**src/rtl/mmu_loop_cnt.sv**
```systemverilog
// Nested-loop address counter: walks up to N_LOOP nested loops (loop 0 innermost),
// each with its own trip count and stride. It emits one address per accepted beat
// on a valid/ready stream, flags the final beat, and pulses done afterwards.
module mmu_loop_cnt #(
  parameter int unsigned DIM_ADDR = 12,
  parameter int unsigned DIM_STEP = 3,
  parameter int unsigned DIM_TRIP = 8,
  parameter int unsigned N_LOOP   = 3
) (
  input  logic                         clk,
  input  logic                         rst,
  input  logic                         clr,
  input  logic                         start,
  input  logic [DIM_ADDR-1:0]          base,
  input  logic [N_LOOP*DIM_TRIP-1:0]   trip,
  input  logic [N_LOOP*DIM_STEP-1:0]   stride,
  input  logic                         mm_ss,
  input  logic                         ready,
  output logic                         valid,
  output logic [DIM_ADDR-1:0]          addr_o,
  output logic                         last,
  output logic                         busy,
  output logic                         done
);

  typedef enum logic [1:0] {
    S_IDLE = 2'd0,
    S_RUN  = 2'd1,
    S_DONE = 2'd2
  } state_t;

  state_t              state_q, state_nxt;
  logic [DIM_ADDR-1:0] acc_q, acc_nxt;
  logic                mm_ss_q, mm_ss_nxt;
  logic [DIM_TRIP-1:0] tmax_q     [N_LOOP];
  logic [DIM_TRIP-1:0] tmax_nxt   [N_LOOP];
  logic [DIM_STEP-1:0] stride_q   [N_LOOP];
  logic [DIM_STEP-1:0] stride_nxt [N_LOOP];
  logic [DIM_TRIP-1:0] idx_q      [N_LOOP];
  logic [DIM_TRIP-1:0] idx_nxt    [N_LOOP];
  logic [DIM_ADDR-1:0] lvl_q      [N_LOOP];
  logic [DIM_ADDR-1:0] lvl_nxt    [N_LOOP];
  logic                valid_nxt, last_nxt, busy_nxt, done_nxt;
  logic [DIM_ADDR-1:0] addr_nxt;

  // Carry chain: sel marks the loop that advances, upd marks it and every loop below it
  logic [N_LOOP-1:0]   sel, upd;
  logic [DIM_ADDR-1:0] sum [N_LOOP];
  logic [DIM_ADDR-1:0] nxt;

  // One adder per loop; lowest non-saturated loop wins, selection resolved in one cycle
  always_comb begin : carry_chain
    logic lo_max;
    logic cov;
    lo_max = 1'b1;
    cov    = 1'b0;
    nxt    = '0;
    sel    = '0;
    upd    = '0;
    for (int k = 0; k < N_LOOP; k++) begin
      sum[k] = lvl_q[k] + DIM_ADDR'(stride_q[k]);
      sel[k] = lo_max & (idx_q[k] != tmax_q[k]);
      lo_max = lo_max & (idx_q[k] == tmax_q[k]);
      if (sel[k]) nxt = sum[k];
    end
    for (int k = N_LOOP - 1; k >= 0; k--) begin
      cov    = cov | sel[k];
      upd[k] = cov;
    end
  end

  // Next-state, datapath and registered-output values
  always_comb begin : next_logic
    logic all_max;
    state_nxt  = state_q;
    acc_nxt    = acc_q;
    mm_ss_nxt  = mm_ss_q;
    tmax_nxt   = tmax_q;
    stride_nxt = stride_q;
    idx_nxt    = idx_q;
    lvl_nxt    = lvl_q;
    valid_nxt  = valid;
    last_nxt   = last;
    busy_nxt   = busy;
    done_nxt   = 1'b0;
    all_max    = 1'b1;

    case (state_q)
      S_IDLE: begin
        if (start) begin
          state_nxt = S_RUN;
          acc_nxt   = base;
          mm_ss_nxt = mm_ss;
          valid_nxt = 1'b1;
          busy_nxt  = 1'b1;
          for (int k = 0; k < N_LOOP; k++) begin
            // trip of 0 behaves as trip of 1, so the terminal index is 0 either way
            tmax_nxt[k]   = (trip[k*DIM_TRIP +: DIM_TRIP] == '0) ? '0
                            : trip[k*DIM_TRIP +: DIM_TRIP] - DIM_TRIP'(1);
            stride_nxt[k] = stride[k*DIM_STEP +: DIM_STEP];
            idx_nxt[k]    = '0;
            lvl_nxt[k]    = base;
            all_max       = all_max & (trip[k*DIM_TRIP +: DIM_TRIP] <= DIM_TRIP'(1));
          end
          last_nxt = all_max;
        end
      end
      S_RUN: begin
        if (valid && ready) begin
          if (last) begin
            state_nxt = S_DONE;
            valid_nxt = 1'b0;
            last_nxt  = 1'b0;
            busy_nxt  = 1'b0;
            done_nxt  = 1'b1;
          end else begin
            acc_nxt = nxt;
            for (int k = 0; k < N_LOOP; k++) begin
              if (sel[k])      idx_nxt[k] = idx_q[k] + DIM_TRIP'(1);
              else if (upd[k]) idx_nxt[k] = '0;
              if (upd[k])      lvl_nxt[k] = nxt;
              all_max = all_max & (idx_nxt[k] == tmax_q[k]);
            end
            last_nxt = all_max;
          end
        end
      end
      S_DONE: begin
        state_nxt = S_IDLE;
        valid_nxt = 1'b0;
        last_nxt  = 1'b0;
        busy_nxt  = 1'b0;
      end
      default: begin
        state_nxt = S_IDLE;
        valid_nxt = 1'b0;
        last_nxt  = 1'b0;
        busy_nxt  = 1'b0;
      end
    endcase

    // Word mode shifts only the presented address; acc keeps byte granularity
    addr_nxt = mm_ss_nxt ? (acc_nxt >> 2) : acc_nxt;
  end

  // State register; clr aborts exactly like reset
  always_ff @(posedge clk) begin
    if (rst || clr) begin
      state_q <= S_IDLE;
    end else begin
      state_q <= state_nxt;
    end
  end

  // Datapath and output registers
  always_ff @(posedge clk) begin
    if (rst || clr) begin
      acc_q   <= '0;
      mm_ss_q <= 1'b0;
      valid   <= 1'b0;
      last    <= 1'b0;
      busy    <= 1'b0;
      done    <= 1'b0;
      addr_o  <= '0;
      for (int k = 0; k < N_LOOP; k++) begin
        tmax_q[k]   <= '0;
        stride_q[k] <= '0;
        idx_q[k]    <= '0;
        lvl_q[k]    <= '0;
      end
    end else begin
      acc_q   <= acc_nxt;
      mm_ss_q <= mm_ss_nxt;
      valid   <= valid_nxt;
      last    <= last_nxt;
      busy    <= busy_nxt;
      done    <= done_nxt;
      addr_o  <= addr_nxt;
      for (int k = 0; k < N_LOOP; k++) begin
        tmax_q[k]   <= tmax_nxt[k];
        stride_q[k] <= stride_nxt[k];
        idx_q[k]    <= idx_nxt[k];
        lvl_q[k]    <= lvl_nxt[k];
      end
    end
  end

endmodule

```
**config.mk**
```make
export PLATFORM = ihp-sg13g2
export DESIGN_NAME = mmu_loop_cnt
export DESIGN_NICKNAME = d
export VERILOG_FILES = /design/src/rtl/mmu_loop_cnt.sv
export SDC_FILE = /design/constraint.sdc
export NUM_CORES = 1
export LEC_CHECK = 0
export ABC_AREA = 1
export BUFFER_PORTS_ARGS = -buffer_cell sg13g2_buf_2
export CAP_MARGIN = 25
export CORE_ASPECT_RATIO = 0.5
export CORE_MARGIN = 25
export CORE_UTILIZATION = 39
export DETAILED_ROUTE_END_ITERATION = 16
export SYNTH_ARGS = -nofsm -noshare
export SYNTH_HDL_FRONTEND = slang
export SYNTH_SLANG_ARGS = --single-unit
```
**constraint.sdc**
```tcl
create_clock -name clk -period 2.1 [get_ports clk]
set_input_delay 0.525 -clock clk [delete_from_list [all_inputs] [get_ports clk]]
set_output_delay 0.525 -clock clk [all_outputs]
set_load 0.01 [all_outputs]
```
==> impl_summary.md, run 1 <==
Outcome
The run finished, with violations left. The checks that failed: fanout limit.

Route
The detailed router's first-iteration violation count is 374. The number of antenna-violating nets in the routed design is 0. The number of optimization iterations in the first detailed-route pass is 5. The number of remaining DRC errors is 0. The via density per instance is 5.63. The detailed-route wire length is about 29000 µm. The total number of vias is 7032. The routed wire length per instance is roughly 23 µm.

Synthesis
The portion of netlist area occupied by mux cells is 0. The main flop type after synthesis is dfrbpq_1. Of the synthesized area, sequential elements account for 0.447. The post-synthesis compound-gate area fraction is 0.174. Of the total synthesized cell area, the portion taken by AND, OR, NAND and NOR gates is 0.245. The flip-flop and latch count after synthesis is ~120. By area, the combinational part of the netlist is dominated by simple AND/OR/NAND/NOR gates. The average cell area after synthesis is approximately 14 µm².

The number of warnings printed during yosys synthesis is 1. Of the total synthesized cell area, the portion taken by XOR and XNOR cells is 0.0630. Synthesis produced around 980 cells. Summing every instance area after synthesis gives between 10000 and 15000 µm². The unique cell type count in the Yosys netlist is 31.

Timing
In the finished design, the share of the clock period the worst path needs comes to 0.916. The number of hold violations in the final report is 0. The number of failing setup endpoints in the final timing report is 0. The headroom to the max-slew limit is 0.829. The post-layout minimum cycle time is approximately 1900 ps. The slew at the pin closest to its max-slew limit is 430 ps. The achievable frequency is 520 MHz.

The worst hold slack after final layout is just over 300 ps. Setup repair after global routing could not meet its margin everywhere. The worst clock skew on the final layout is between 5 and 6 ps. The count of final max-slew check failures is 0. The number of max-fanout violations in the final report is 1.

Global route
The pin count of the biggest net entering global routing is 17. Summed over all layers, the global routing overflow is 0. The number of antenna violations at the first check in global routing is 0. The number of global-route vias before repair is ~7000.

The first-pass GRT wire length is between 40000 and 50000 µm. The all-layer global routing usage is 0.0659.

Clock tree
Buffers inserted to repair hold after CTS numbered 0. The number of buffers created by CTS is 49. The CTS root buffer is buf_8. The CTS tree is built.

The H-tree generated during clock tree synthesis spans 5 levels. The TritonCTS sink count is approximately 120. In this run the deepest clock path goes through 3 buffers. The clock reaches the later pin of the worst-skew pair after approximately 360 ps. Clock-pin slew was measured on the worst setup and hold paths at about 20 ps.

Final layout
The antenna diode count is 0. The library cell used most frequently in the layout, excluding fill and tap cells, is nand2_1. Of the cells placed in the final design, the portion with a size suffix greater than 1 is 0.114. In the layout the commonest cells are nand2_1, o21ai_1, dfrbpq_1, tiehi, inv_1. The area added between synthesis and finish is 24.1%. In the final design database the tool counted approximately 1300 nets.

The cell area after layout is around 17000 µm². Counting the fill cells in the layout gives a little over 2000.

Die
The die covers approximately 56000 µm². The number of top-level pins is 67. The starting utilization of the core area is 0.398.

The floorplan has 34 rows. Measured along the x axis, the die boundary spans 312 µm. The region available for standard cell placement spans ~34000 µm². The die span in y is 181 µm. The tap cell count is 0.

Critical path
The data required time of the worst path is approximately 2300 ps. The kind of critical path is reg2reg. STA classifies the critical path startpoint as a flip-flop. The endpoint arrival time on the critical path is between 2000 and 2500 ps. The maximum fanout count along the critical path is 5.

The capturing element type of the critical path is a flip-flop.

Power
For this design the ratio of total power to cell area is ~420 nW/µm². IR analysis of the VDD net gives a maximum drop of approximately 12000 µV. The leakage power of the design is about 1.1 µW.

Placement
The global placement routability congestion is around 0.48. Buffers placed on the I/O ports in this run total 66. The post-detailed-placement half-perimeter wirelength is approximately 23000 µm. The total cell area at the placement stage is between 10000 and 15000 µm².

Worst hold path
The path class of the tightest hold or removal check is reg2reg.

Run
The max-cap check violation count is 0.
==> synth_stat cells, types with 7 or more instances <==
library cell | instances | area (µm²)
xor2_1 | 24 | 348
nor2_1 | 96 | 697
nor4_1 | 7 | 76.2
dfrbpq_1 | 122 | 5980
nor2b_1 | 21 | 191
nand2b_1 | 28 | 254
buf_1 | 34 | 247
nand2_1 | 157 | 1140
o21ai_1 | 125 | 1130
nand3_1 | 44 | 399
nand4_1 | 7 | 76.2
inv_1 | 107 | 582
a21oi_1 | 85 | 771
nor3_1 | 12 | 109
xnor2_1 | 34 | 494
and2_1 | 7 | 63.5
a22oi_1 | 26 | 282
==> power by group <==
| group | total (µW) | internal, µW | switching [µW] |
|---|---|---|---|
| combinational | 529 | 174 | 356 |
| clock | 3170 | 2260 | 907 |
| sequential | 3290 | 3250 | 39.7 |
| total | 6990 | 5690 | 1300 |
==> flip-flops by register name, indices dropped and copies added, names as in the netlist <==
name,cells
mm_ss_q,1
stride_q,9
idx_q,24
state_q,2
addr_o,12
last,1
acc_q,12
lvl_q,36
tmax_q,24
done,1
==> cell families (layout without fill, tap and decap cells) <==
group | count (synthesis) | in the layout
compound gates | 246 | 246
xor+xnor | 58 | 58
buf+inv | 149 | 302
other cells | 1 | 122
simple gates | 400 | 400
flops | 122 | 122
==> worst paths after layout <==
path / cells after the start / slack, ps / from / end
worst max-delay path: 17 / 180 / idx_q[23] / last
worst min-delay path: 2 / 310 / stride_q[8] / stride_q[8]
worst max register to register: 17 / 180 / idx_q[23] / last
worst min register to register: 2 / 310 / stride_q[8] / stride_q[8]
==> cell type report <==
| type | instances | area [µm²] | area share |
|---|---|---|---|
| multi-input combinational | 704 | 6450 | 0.389 |
| sequential | 122 | 5980 | 0.360 |
| clock buffer | 49 | 1500 | 0.0907 |
| timing repair buffer | 139 | 1150 | 0.0692 |
| tie | 122 | 885 | 0.0534 |
| inverter | 108 | 591 | 0.0357 |
| clock inverter | 6 | 32.7 | 0.00197 |
==> metal layers <==
layer   up-vias  global-route usage  wire length [µm]
Metal3      184               0.100             11700
Metal2     3115               0.169             15900
Metal1     3731                   -                 -
Metal4        2             0.00188              1130
Metal5        -                   0                16
==> through the flow <==
step	setup TNS (ps)	worst slack, ps	power [µW]	util	cells
2_1_floorplan	0	304	3630	-	1097
3_3_place_gp	0	151	3820	0.446	1185
3_5_place_dp	0	99.9	3830	0.446	1185
4_1_cts	0	67.1	7000	0.492	1240
5_1_grt	-101	-34.2	7210	0.494	1250
6_report	0	176	6990	0.494	1250
==> what timing repair did <==
action                     in CTS  in global routing
setup endpoints to repair       0                 28
setup buffers                   0                 10
gates resized for setup         0                  3
==> critical path, stage by stage (launching register included) <==
cell	delay (ps)
dfrbpq_1	210
xnor2_1	110
nand2_1	80
nor3_1	120
nand2_2	120
nor2_2	130
nand2_2	100
nor2_2	130
nand2_2	120
nor3_2	120
buf_1	130
xnor2_1	100
nand2_1	70
nor2_1	70
nand2_1	50
nor2_1	70
nor2b_1	50
nor2b_2	40
Power figures use the tool's default switching activity.
==> run 2: changes to the inputs <==
clock period = 2.39 ns   (was 2.1 ns; I/O delays follow)
==> run 2 against run 1 <==
  * The flow still finishes with violations (fanout limit)
  * Die area unchanged
  * Register-to-register slack better by 110 ps
  * Clock-buffer cell count stayed put
  * Worst setup slack better by 110 ps
  * Largest power group unchanged
==> impl_summary.md, run 2 (synthesis results as in run 1) <==
Global route
The number of global-route vias before repair came to 6993 (was 6981). The Metal2 global-route usage is 0.168 (was 0.169). The Metal3 track demand over resource in global routing came to 0.100 (about the same). The all-layer global routing usage is 0.0659 (about the same). The total congestion overflow is 0 (unchanged). The most congested layer reported by global routing is Metal2 (unchanged).

The pin count of the biggest net entering global routing came to 17 (unchanged). The number of antenna violations at the first check in global routing is 0 (unchanged). The Metal4 usage is 0.00241 (was 0.00188). The first-pass GRT wire length is 44800 µm (about the same).

Die
The full die area was 56400 µm² (unchanged). The starting utilization of the core area was 0.398 (unchanged). The tap cell count is 0 (unchanged). The placeable core region is 33600 µm² (unchanged).

The row count came to 34 (unchanged). The die span in y came to 181 µm (unchanged). The number of top-level pins was 67 (unchanged). The overall die width is 312 µm (unchanged).

Worst hold path
The worst hold path startpoint is tmax_q[2] (was stride_q[8]). The worst hold-check path type is reg2reg (unchanged). The worst hold endpoint is tmax_q[2] (was stride_q[8]). The number of cells traversed by the worst hold path is 2 (unchanged).

Route
The total number of vias is 6853 (was 7032). The detailed-route wire length is 28300 µm (was 28700 µm). The detailed router's first-iteration violation count came to 354 (was 374). The number of optimization iterations in the first detailed-route pass is 5 (unchanged). The routed wire length per instance is 22.9 µm (was 23.0 µm). The via density per instance is 5.55 (was 5.63). The number of remaining DRC errors is 0 (unchanged). The number of antenna-violating nets in the routed design is 0 (unchanged).

Outcome
Outcome: finished with violations (unchanged). Violated checks: fanout limit (unchanged).

Power
The leakage power of the design came to 1.15 µW (was 1.13 µW). The power share of the sequential group was 0.471 (about the same). The cell internal power dissipation is 4990 µW (was 5690 µW). The combinational power share is 0.074 (was 0.076).

The switching share of power is 0.188 (was 0.186). The net switching component of the power is 1150 µW (was 1300 µW). The clock network fraction of total power is 0.456 (was 0.453). The ratio of total power to cell area is 373 nW/µm² (was 421 nW/µm²). The worst voltage drop across the vdd grid was 5690 µV (was 12300 µV).

Clock tree
The worst-case clock buffer depth came to 3 (unchanged). The H-tree depth is 5 (unchanged). The number of buffers inserted for hold repair after clock tree synthesis was 0 (unchanged). The TritonCTS sink count is 122 (unchanged).

The clock edge transition at the registers on the reported setup and hold paths is 30 ps (was 20 ps). The total setup buffers inserted after CTS was 0 (unchanged). The number of buffers created by CTS is 49 (unchanged).

The CTS root buffer is buf_8 (unchanged). The CTS tree is built (unchanged). The clock latency reported for the late side of the worst-skew pair is 370 ps (was 360 ps).

The number of gates resized after CTS is 0 (unchanged).

Final layout
The share of post-route cells with drive strength above 1 is 0.110 (was 0.114). The total area of sequential cells was 5980 µm² (unchanged). The area added between synthesis and finish was 23.2% (was 24.1%). Biggest registers after layout: lvl_q (36), idx_q (24), tmax_q (24) (unchanged).

The most frequent standard cell in the layout excluding fill and tap cells is nand2_1 (unchanged). The number of flip-flops under the largest register name is 36 (unchanged). The count of nets after finishing is 1281 (was 1297). The register with the highest flop count is lvl_q (unchanged). The count of fill cells added during filler insertion is 1974 (was 2034). The area occupied by multi-input gates is 6440 µm² (was 6450 µm²). Leading cell types in the layout, fill and taps excluded: nand2_1, o21ai_1, dfrbpq_1, tiehi, inv_1 (unchanged). The antenna diode count came to 0 (unchanged).

Timing
The count of final max-slew check failures is 0 (unchanged). The post-layout minimum cycle time is 2110 ps (was 1920 ps). The headroom to the max-slew limit is 0.831 (was 0.829). The least setup slack across all paths after layout is 283 ps (was 176 ps). The worst clock skew on the final layout is 9.43 ps (was 5.75 ps). The achievable frequency is 475 MHz (was 520 MHz). The number of hold violations in the final report is 0 (unchanged). Setup repair after global routing missed its margin: false (was true).

The number of max-fanout violations in the final report is 1 (unchanged). The part of the cycle the worst path needs came to 0.881 (was 0.916). The slew at the pin closest to its max-slew limit is 424 ps (was 430 ps).

The final total negative setup slack is 0 ps (unchanged). The number of failing setup endpoints in the final timing report came to 0 (unchanged).

Critical path
The reg-to-reg setup timing slack is 280 ps (was 180 ps). The critical path's slowest cell is dfrbpq_1 (unchanged). The endpoint arrival time on the critical path is 2360 ps (was 2170 ps).

The total number of cells along the worst setup path is 19 (was 17). Critical path, cell by cell: xnor2_1, inv_1, nor3_1, nand2b_1, inv_1, nor2_2, buf_1, nor2_2, inv_2, nor3_1, xnor2_1, nand2_1, nor2_1, nand2_1, nor2_1, nand3_1, nor2_1, nor2b_1, nor2b_2 (was xnor2_1, nand2_1, nor3_1, nand2_2, nor2_2, nand2_2, nor2_2, nand2_2, nor3_2, buf_1, xnor2_1, nand2_1, nor2_1, nand2_1, nor2_1, nor2b_1, nor2b_2). The start point of the critical path is idx_q[8] (was idx_q[23]).

The maximum cell stage delay along the critical path is 250 ps (was 210 ps). The capture point of the worst reg-to-reg path is last (unchanged). The capturing element type of the critical path is a flip-flop (unchanged). The cell family contributing the most delay on the critical path is simple AND/OR/NAND/NOR gates (unchanged). The source of the worst register-to-register timing path is idx_q[8] (was idx_q[23]). The number of cells on the worst reg-to-reg path came to 19 (was 17). The kind of critical path is reg2reg (unchanged). The data required time of the worst path was 2640 ps (was 2340 ps). The total buffers and inverters traversed by the critical path is 4 (was 1). The most numerous cell type found on the critical path is nor2_1. The maximum fanout count along the critical path was 8 (was 5). The sort of element at the start of the critical path was a flip-flop (unchanged).

Placement
The global placement routability congestion is 0.478 (was 0.479). The worst slack after detailed placement came to 329 ps (was 99.9 ps). The post-detailed-placement half-perimeter wirelength was 22600 µm (was 22900 µm). The count of buffers inserted at the top-level ports is 66 (unchanged).

Run
The max-cap check violation count is 0 (unchanged).
-- run 2: cell types whose count changed in the layout (fill, tap and decap cells not counted), sizes merged --
cell,previous run,this run
buf,188,172
-- run 2: cell type report --
type | instances | area share
Multi-Input combinational cell | 704 | 0.391
Sequential cell | 122 | 0.363
Clock buffer | 49 | 0.0913
Timing Repair Buffer | 123 | 0.0627
Tie cell | 122 | 0.0538
Inverter | 108 | 0.0358
Clock inverter | 6 | 0.00198
-- run 2: worst max path at each step --
stage	endpoint
2_1_floorplan	lvl_q[15]
3_3_place_gp	last
3_5_place_dp	last
4_1_cts	last
5_1_grt	last
6_report	last
-- run 2: metal layers --
metal	wire length (µm)	share of wire
Metal5	11	0.00039
Metal4	950	0.034
Metal3	11600	0.41
Metal2	15800	0.56
-- run 2: worst reg2reg max path: stages, from the launching register on --
cell and delay [ps]:
dfrbpq_1 250, xnor2_1 120, inv_1 40, nor3_1 100
nand2b_1 80, inv_1 90, nor2_2 90, buf_1 140
nor2_2 200, inv_2 100, nor3_1 180, xnor2_1 130
nand2_1 70, nor2_1 60, nand2_1 50, nor2_1 70
nand3_1 80, nor2_1 70, nor2b_1 50, nor2b_2 40
-- run 2: per-stage QoR --
| stage | hold slack (ps) | total power (µW) | std cells | instance area [µm²] | util |
|---|---|---|---|---|---|
| 6_report | 310 | 6140 | 1234 | 16500 | 0.491 |
| 5_1_grt | 326 | 6350 | 1234 | 16500 | 0.491 |
| 4_1_cts | 300 | 6170 | 1234 | 16500 | 0.491 |
| 3_5_place_dp | 304 | 3360 | 1179 | 14900 | 0.445 |
| 3_3_place_gp | 303 | 3350 | 1179 | 14900 | 0.445 |
| 2_1_floorplan | 279 | 3190 | 1097 | 14200 | - |
-- run 2: power by group through the flow --
stage | clock [µW] | sequential, µW | combinational, µW
after global placement | 0 | 2910 | 443
after global routing | 2940 | 2900 | 511
after floorplan | 0 | 2900 | 288
after detailed placement | 0 | 2910 | 448
final | 2800 | 2890 | 453
after CTS | 2830 | 2890 | 450
==> run 3: changes to the inputs <==
ABC_AREA = not set   (was 1)
==> run 3 against run 2 <==
  * The flow still finishes with violations (fanout limit)
  * Worst hold slack improved by 0.73 ps
  * Largest power group unchanged
  * Critical path depth fell by 10
  * Register-to-register slack got worse by 110 ps
==> impl_summary.md, run 3 <==
Outcome
Outcome: finished with violations (unchanged). Violated checks: fanout limit (unchanged).

Power
The combinational power share is 0.090 (was 0.074). The ratio of total power to cell area is 358 nW/µm² (was 373 nW/µm²). The leakage power of the design is 1.24 µW (was 1.15 µW).

The switching share of power was 0.198 (was 0.188). The worst voltage drop across the vdd grid came to 13600 µV (was 5690 µV). The cell internal power dissipation is 5020 µW (was 4990 µW). The clock network fraction of total power is 0.450 (was 0.456). The net switching component of the power is 1240 µW (was 1150 µW). The power share of the sequential group is 0.460 (was 0.471).

Placement
The count of buffers inserted at the top-level ports is 66 (unchanged). The total cell area at the placement stage is 15900 µm² (was 14900 µm²). The post-detailed-placement half-perimeter wirelength is 27900 µm (was 22600 µm). The worst slack after detailed placement came to 231 ps (was 329 ps). The global placement routability congestion is 0.502 (was 0.478).

Final layout
The number of flip-flops under the largest register name is 36 (unchanged). The area added between synthesis and finish came to 20.1% (was 23.2%). The antenna diode count was 0 (unchanged). The cell area after layout is 17500 µm² (was 16500 µm²). Biggest registers after layout: lvl_q (36), idx_q (24), tmax_q (24) (unchanged). The final core utilization is 0.485 (was 0.491). The count of nets after finishing is 1307 (was 1281).

The share of post-route cells with drive strength above 1 is 0.105 (was 0.110). Leading cell types in the layout, fill and taps excluded: nand2_1, dfrbpq_1, tiehi (was nand2_1, o21ai_1, dfrbpq_1, tiehi, inv_1). The most frequent standard cell in the layout excluding fill and tap cells is nand2_1 (unchanged). The register with the highest flop count is lvl_q (unchanged).

Die
The row count was 35 (was 34). The tap cell count was 0 (unchanged). The placeable core region is 36100 µm² (was 33600 µm²). The full die area is 60300 µm² (was 56400 µm²). The die span in y came to 187 µm (was 181 µm). The starting utilization of the core area is 0.404 (was 0.398). The number of top-level pins is 67 (unchanged). The overall die width is 323 µm (was 312 µm).

Worst hold path
The worst hold-check path type is reg2reg (unchanged).

Timing
The slew at the pin closest to its max-slew limit is 510 ps (was 424 ps). The worst clock skew on the final layout came to 7.28 ps (was 9.43 ps). The least setup slack across all paths after layout was 169 ps (was 283 ps). The headroom to the max-slew limit is 0.797 (was 0.831). The number of hold violations in the final report came to 0 (unchanged). The post-layout minimum cycle time is 2220 ps (was 2110 ps). Setup repair after global routing missed its margin: false (unchanged).

The number of max-fanout violations in the final report is 1 (unchanged). The final total negative setup slack is 0 ps (unchanged). The number of failing setup endpoints in the final timing report is 0 (unchanged). The count of final max-slew check failures is 0 (unchanged). The achievable frequency came to 450 MHz (was 475 MHz).

The part of the cycle the worst path needs is 0.929 (was 0.881).

Route
The number of remaining DRC errors came to 0 (unchanged). The via density per instance is 6.17 (was 5.55). The total number of vias is 7773 (was 6853). The number of antenna-violating nets in the routed design was 0 (unchanged). The number of optimization iterations in the first detailed-route pass is 5 (unchanged). The detailed router's first-iteration violation count is 459 (was 354). The routed wire length per instance is 27.9 µm (was 22.9 µm). The detailed-route wire length is 35200 µm (was 28300 µm).

Global route
The pin count of the biggest net entering global routing is 17 (unchanged). The number of global-route vias before repair is 7749 (was 6993). The first-pass GRT wire length came to 54000 µm (was 44800 µm). The number of antenna violations at the first check in global routing is 0 (unchanged). The all-layer global routing usage is 0.0767 (was 0.0659). The total congestion overflow was 0 (unchanged).

Synthesis
The top cell type's share of synthesized area is 0.411 (was 0.447). The post-synthesis sequential area ratio is 0.411 (was 0.447). Ranking of synthesized cells by area: dfrbpq_1, nand2_1, nor2_1, xnor2_1, o21ai_1 (was dfrbpq_1, nand2_1, o21ai_1, a21oi_1, nor2_1). The number of warnings printed during yosys synthesis was 1 (unchanged). The number of instances in the synthesized netlist was 1021 (was 976). The post-synthesis cell area was 14600 µm² (was 13400 µm²). The flip-flop and latch count after synthesis is 122 (unchanged).

The average cell area after synthesis is 14.3 µm² (was 13.7 µm²). The unique cell type count in the Yosys netlist is 33 (was 31). The leading area contributor after synthesis is dfrbpq_1 (unchanged). The dominant cell by count in the synthesized netlist is nand2_1 (unchanged). Commonest cells in the synthesized netlist: nand2_1, dfrbpq_1, nor2_1, o21ai_1, a21oi_1 (was nand2_1, o21ai_1, dfrbpq_1, inv_1, nor2_1). The main flop type after synthesis is dfrbpq_1 (unchanged).

Critical path
The sort of element at the start of the critical path is a flip-flop (unchanged). The capturing element type of the critical path is a flip-flop (unchanged). The endpoint arrival time on the critical path is 2450 ps (was 2360 ps).

The maximum fanout count along the critical path was 7 (was 8). The data required time of the worst path came to 2620 ps (was 2640 ps). The kind of critical path was reg2reg (unchanged).

Clock tree
The total setup buffers inserted after CTS was 0 (unchanged). The CTS tree was built (unchanged). The clock latency reported for the late side of the worst-skew pair is 370 ps (about the same).

The clock edge transition at the registers on the reported setup and hold paths is 30 ps (about the same). The TritonCTS sink count came to 122 (unchanged). The number of gates resized after CTS is 0 (unchanged). The number of buffers inserted for hold repair after clock tree synthesis came to 0 (unchanged). The CTS root buffer is buf_8 (unchanged).

The number of buffers created by CTS is 49 (unchanged). The worst-case clock buffer depth is 3 (unchanged). The H-tree depth is 5 (unchanged).

Run
The max-cap check violation count is 0 (unchanged).
==> run 3: cell types whose count changed in the layout (fill, tap and decap cells not counted), sizes merged, moves of 13 or more <==
cell,before,now
buf,172,194
inv,114,33
nand2,162,140
nor2,102,118
nor3,15,30
o21ai,125,87
or2,1,14
xnor2,34,57
==> run 3: cell type report <==
cell class,count,area (µm²)
Fill cell,2176,18600
Multi-Input combinational cell,789,7720
Sequential cell,122,5980
Clock buffer,49,1500
Timing Repair Buffer,145,1220
Tie cell,122,885
Inverter,27,147
Clock inverter,6,32.7
==> run 3: cell families (layout without fill, tap and decap cells) <==
family          after synthesis  after routing  synth area share
mux                           7              7           0.00873
compound gates              225            225             0.153
xor+xnor                     93             93            0.0927
other cells                   1            122          0.000499
simple gates                464            464             0.276
flops                       122            122             0.411
buf+inv                     109            227            0.0583
==> run 3: routing by layer <==
metal   global-route usage  vias to the layer above  wire [µm]
Metal3               0.129                      278      16200
Metal1                   -                     3948          -
Metal2               0.184                     3537      17500
Metal5                   0                        -         44
Metal4            0.000362                       10       1420
==> run 3: path summary, 6_finish.rpt <==
kind | start | end | slack (ps) | depth (start not counted)
setup / recovery | tmax_q[12] | lvl_q[34] | 170 | 9
hold / removal | lvl_q[22] | lvl_q[22] | 310 | 2
setup reg to reg | tmax_q[12] | lvl_q[34] | 170 | 9
hold reg to reg | lvl_q[22] | lvl_q[22] | 310 | 2
==> run 3: metrics by stage <==
stage                     total power, µW  hold WS (ps)  instances
after CTS                            6260           307       1260
final                                6260           311       1260
after floorplan                      3250           270       1142
after global placement               3440           287       1205
after global routing                 6450           322       1260
after detailed placement             3440           301       1205
==> run 3: power groups by stage <==
stage / clock [µW] / sequential, µW / combinational (µW)
finish: 2820 / 2880 / 562
global route: 2950 / 2880 / 619
CTS: 2830 / 2880 / 551
detailed placement: 0 / 2900 / 546
global placement: 0 / 2900 / 541
floorplan: 0 / 2890 / 360
==> run 3: worst max-delay path, cell delays in order, from the launching register on <==
cell and delay [ps]:
dfrbpq_1 270, xnor2_1 130, nand4_1 310, nor4_2 210, buf_1 170, nand2_1 180, o21ai_1 460, buf_8 200
nand2_1 60, a21oi_1 100
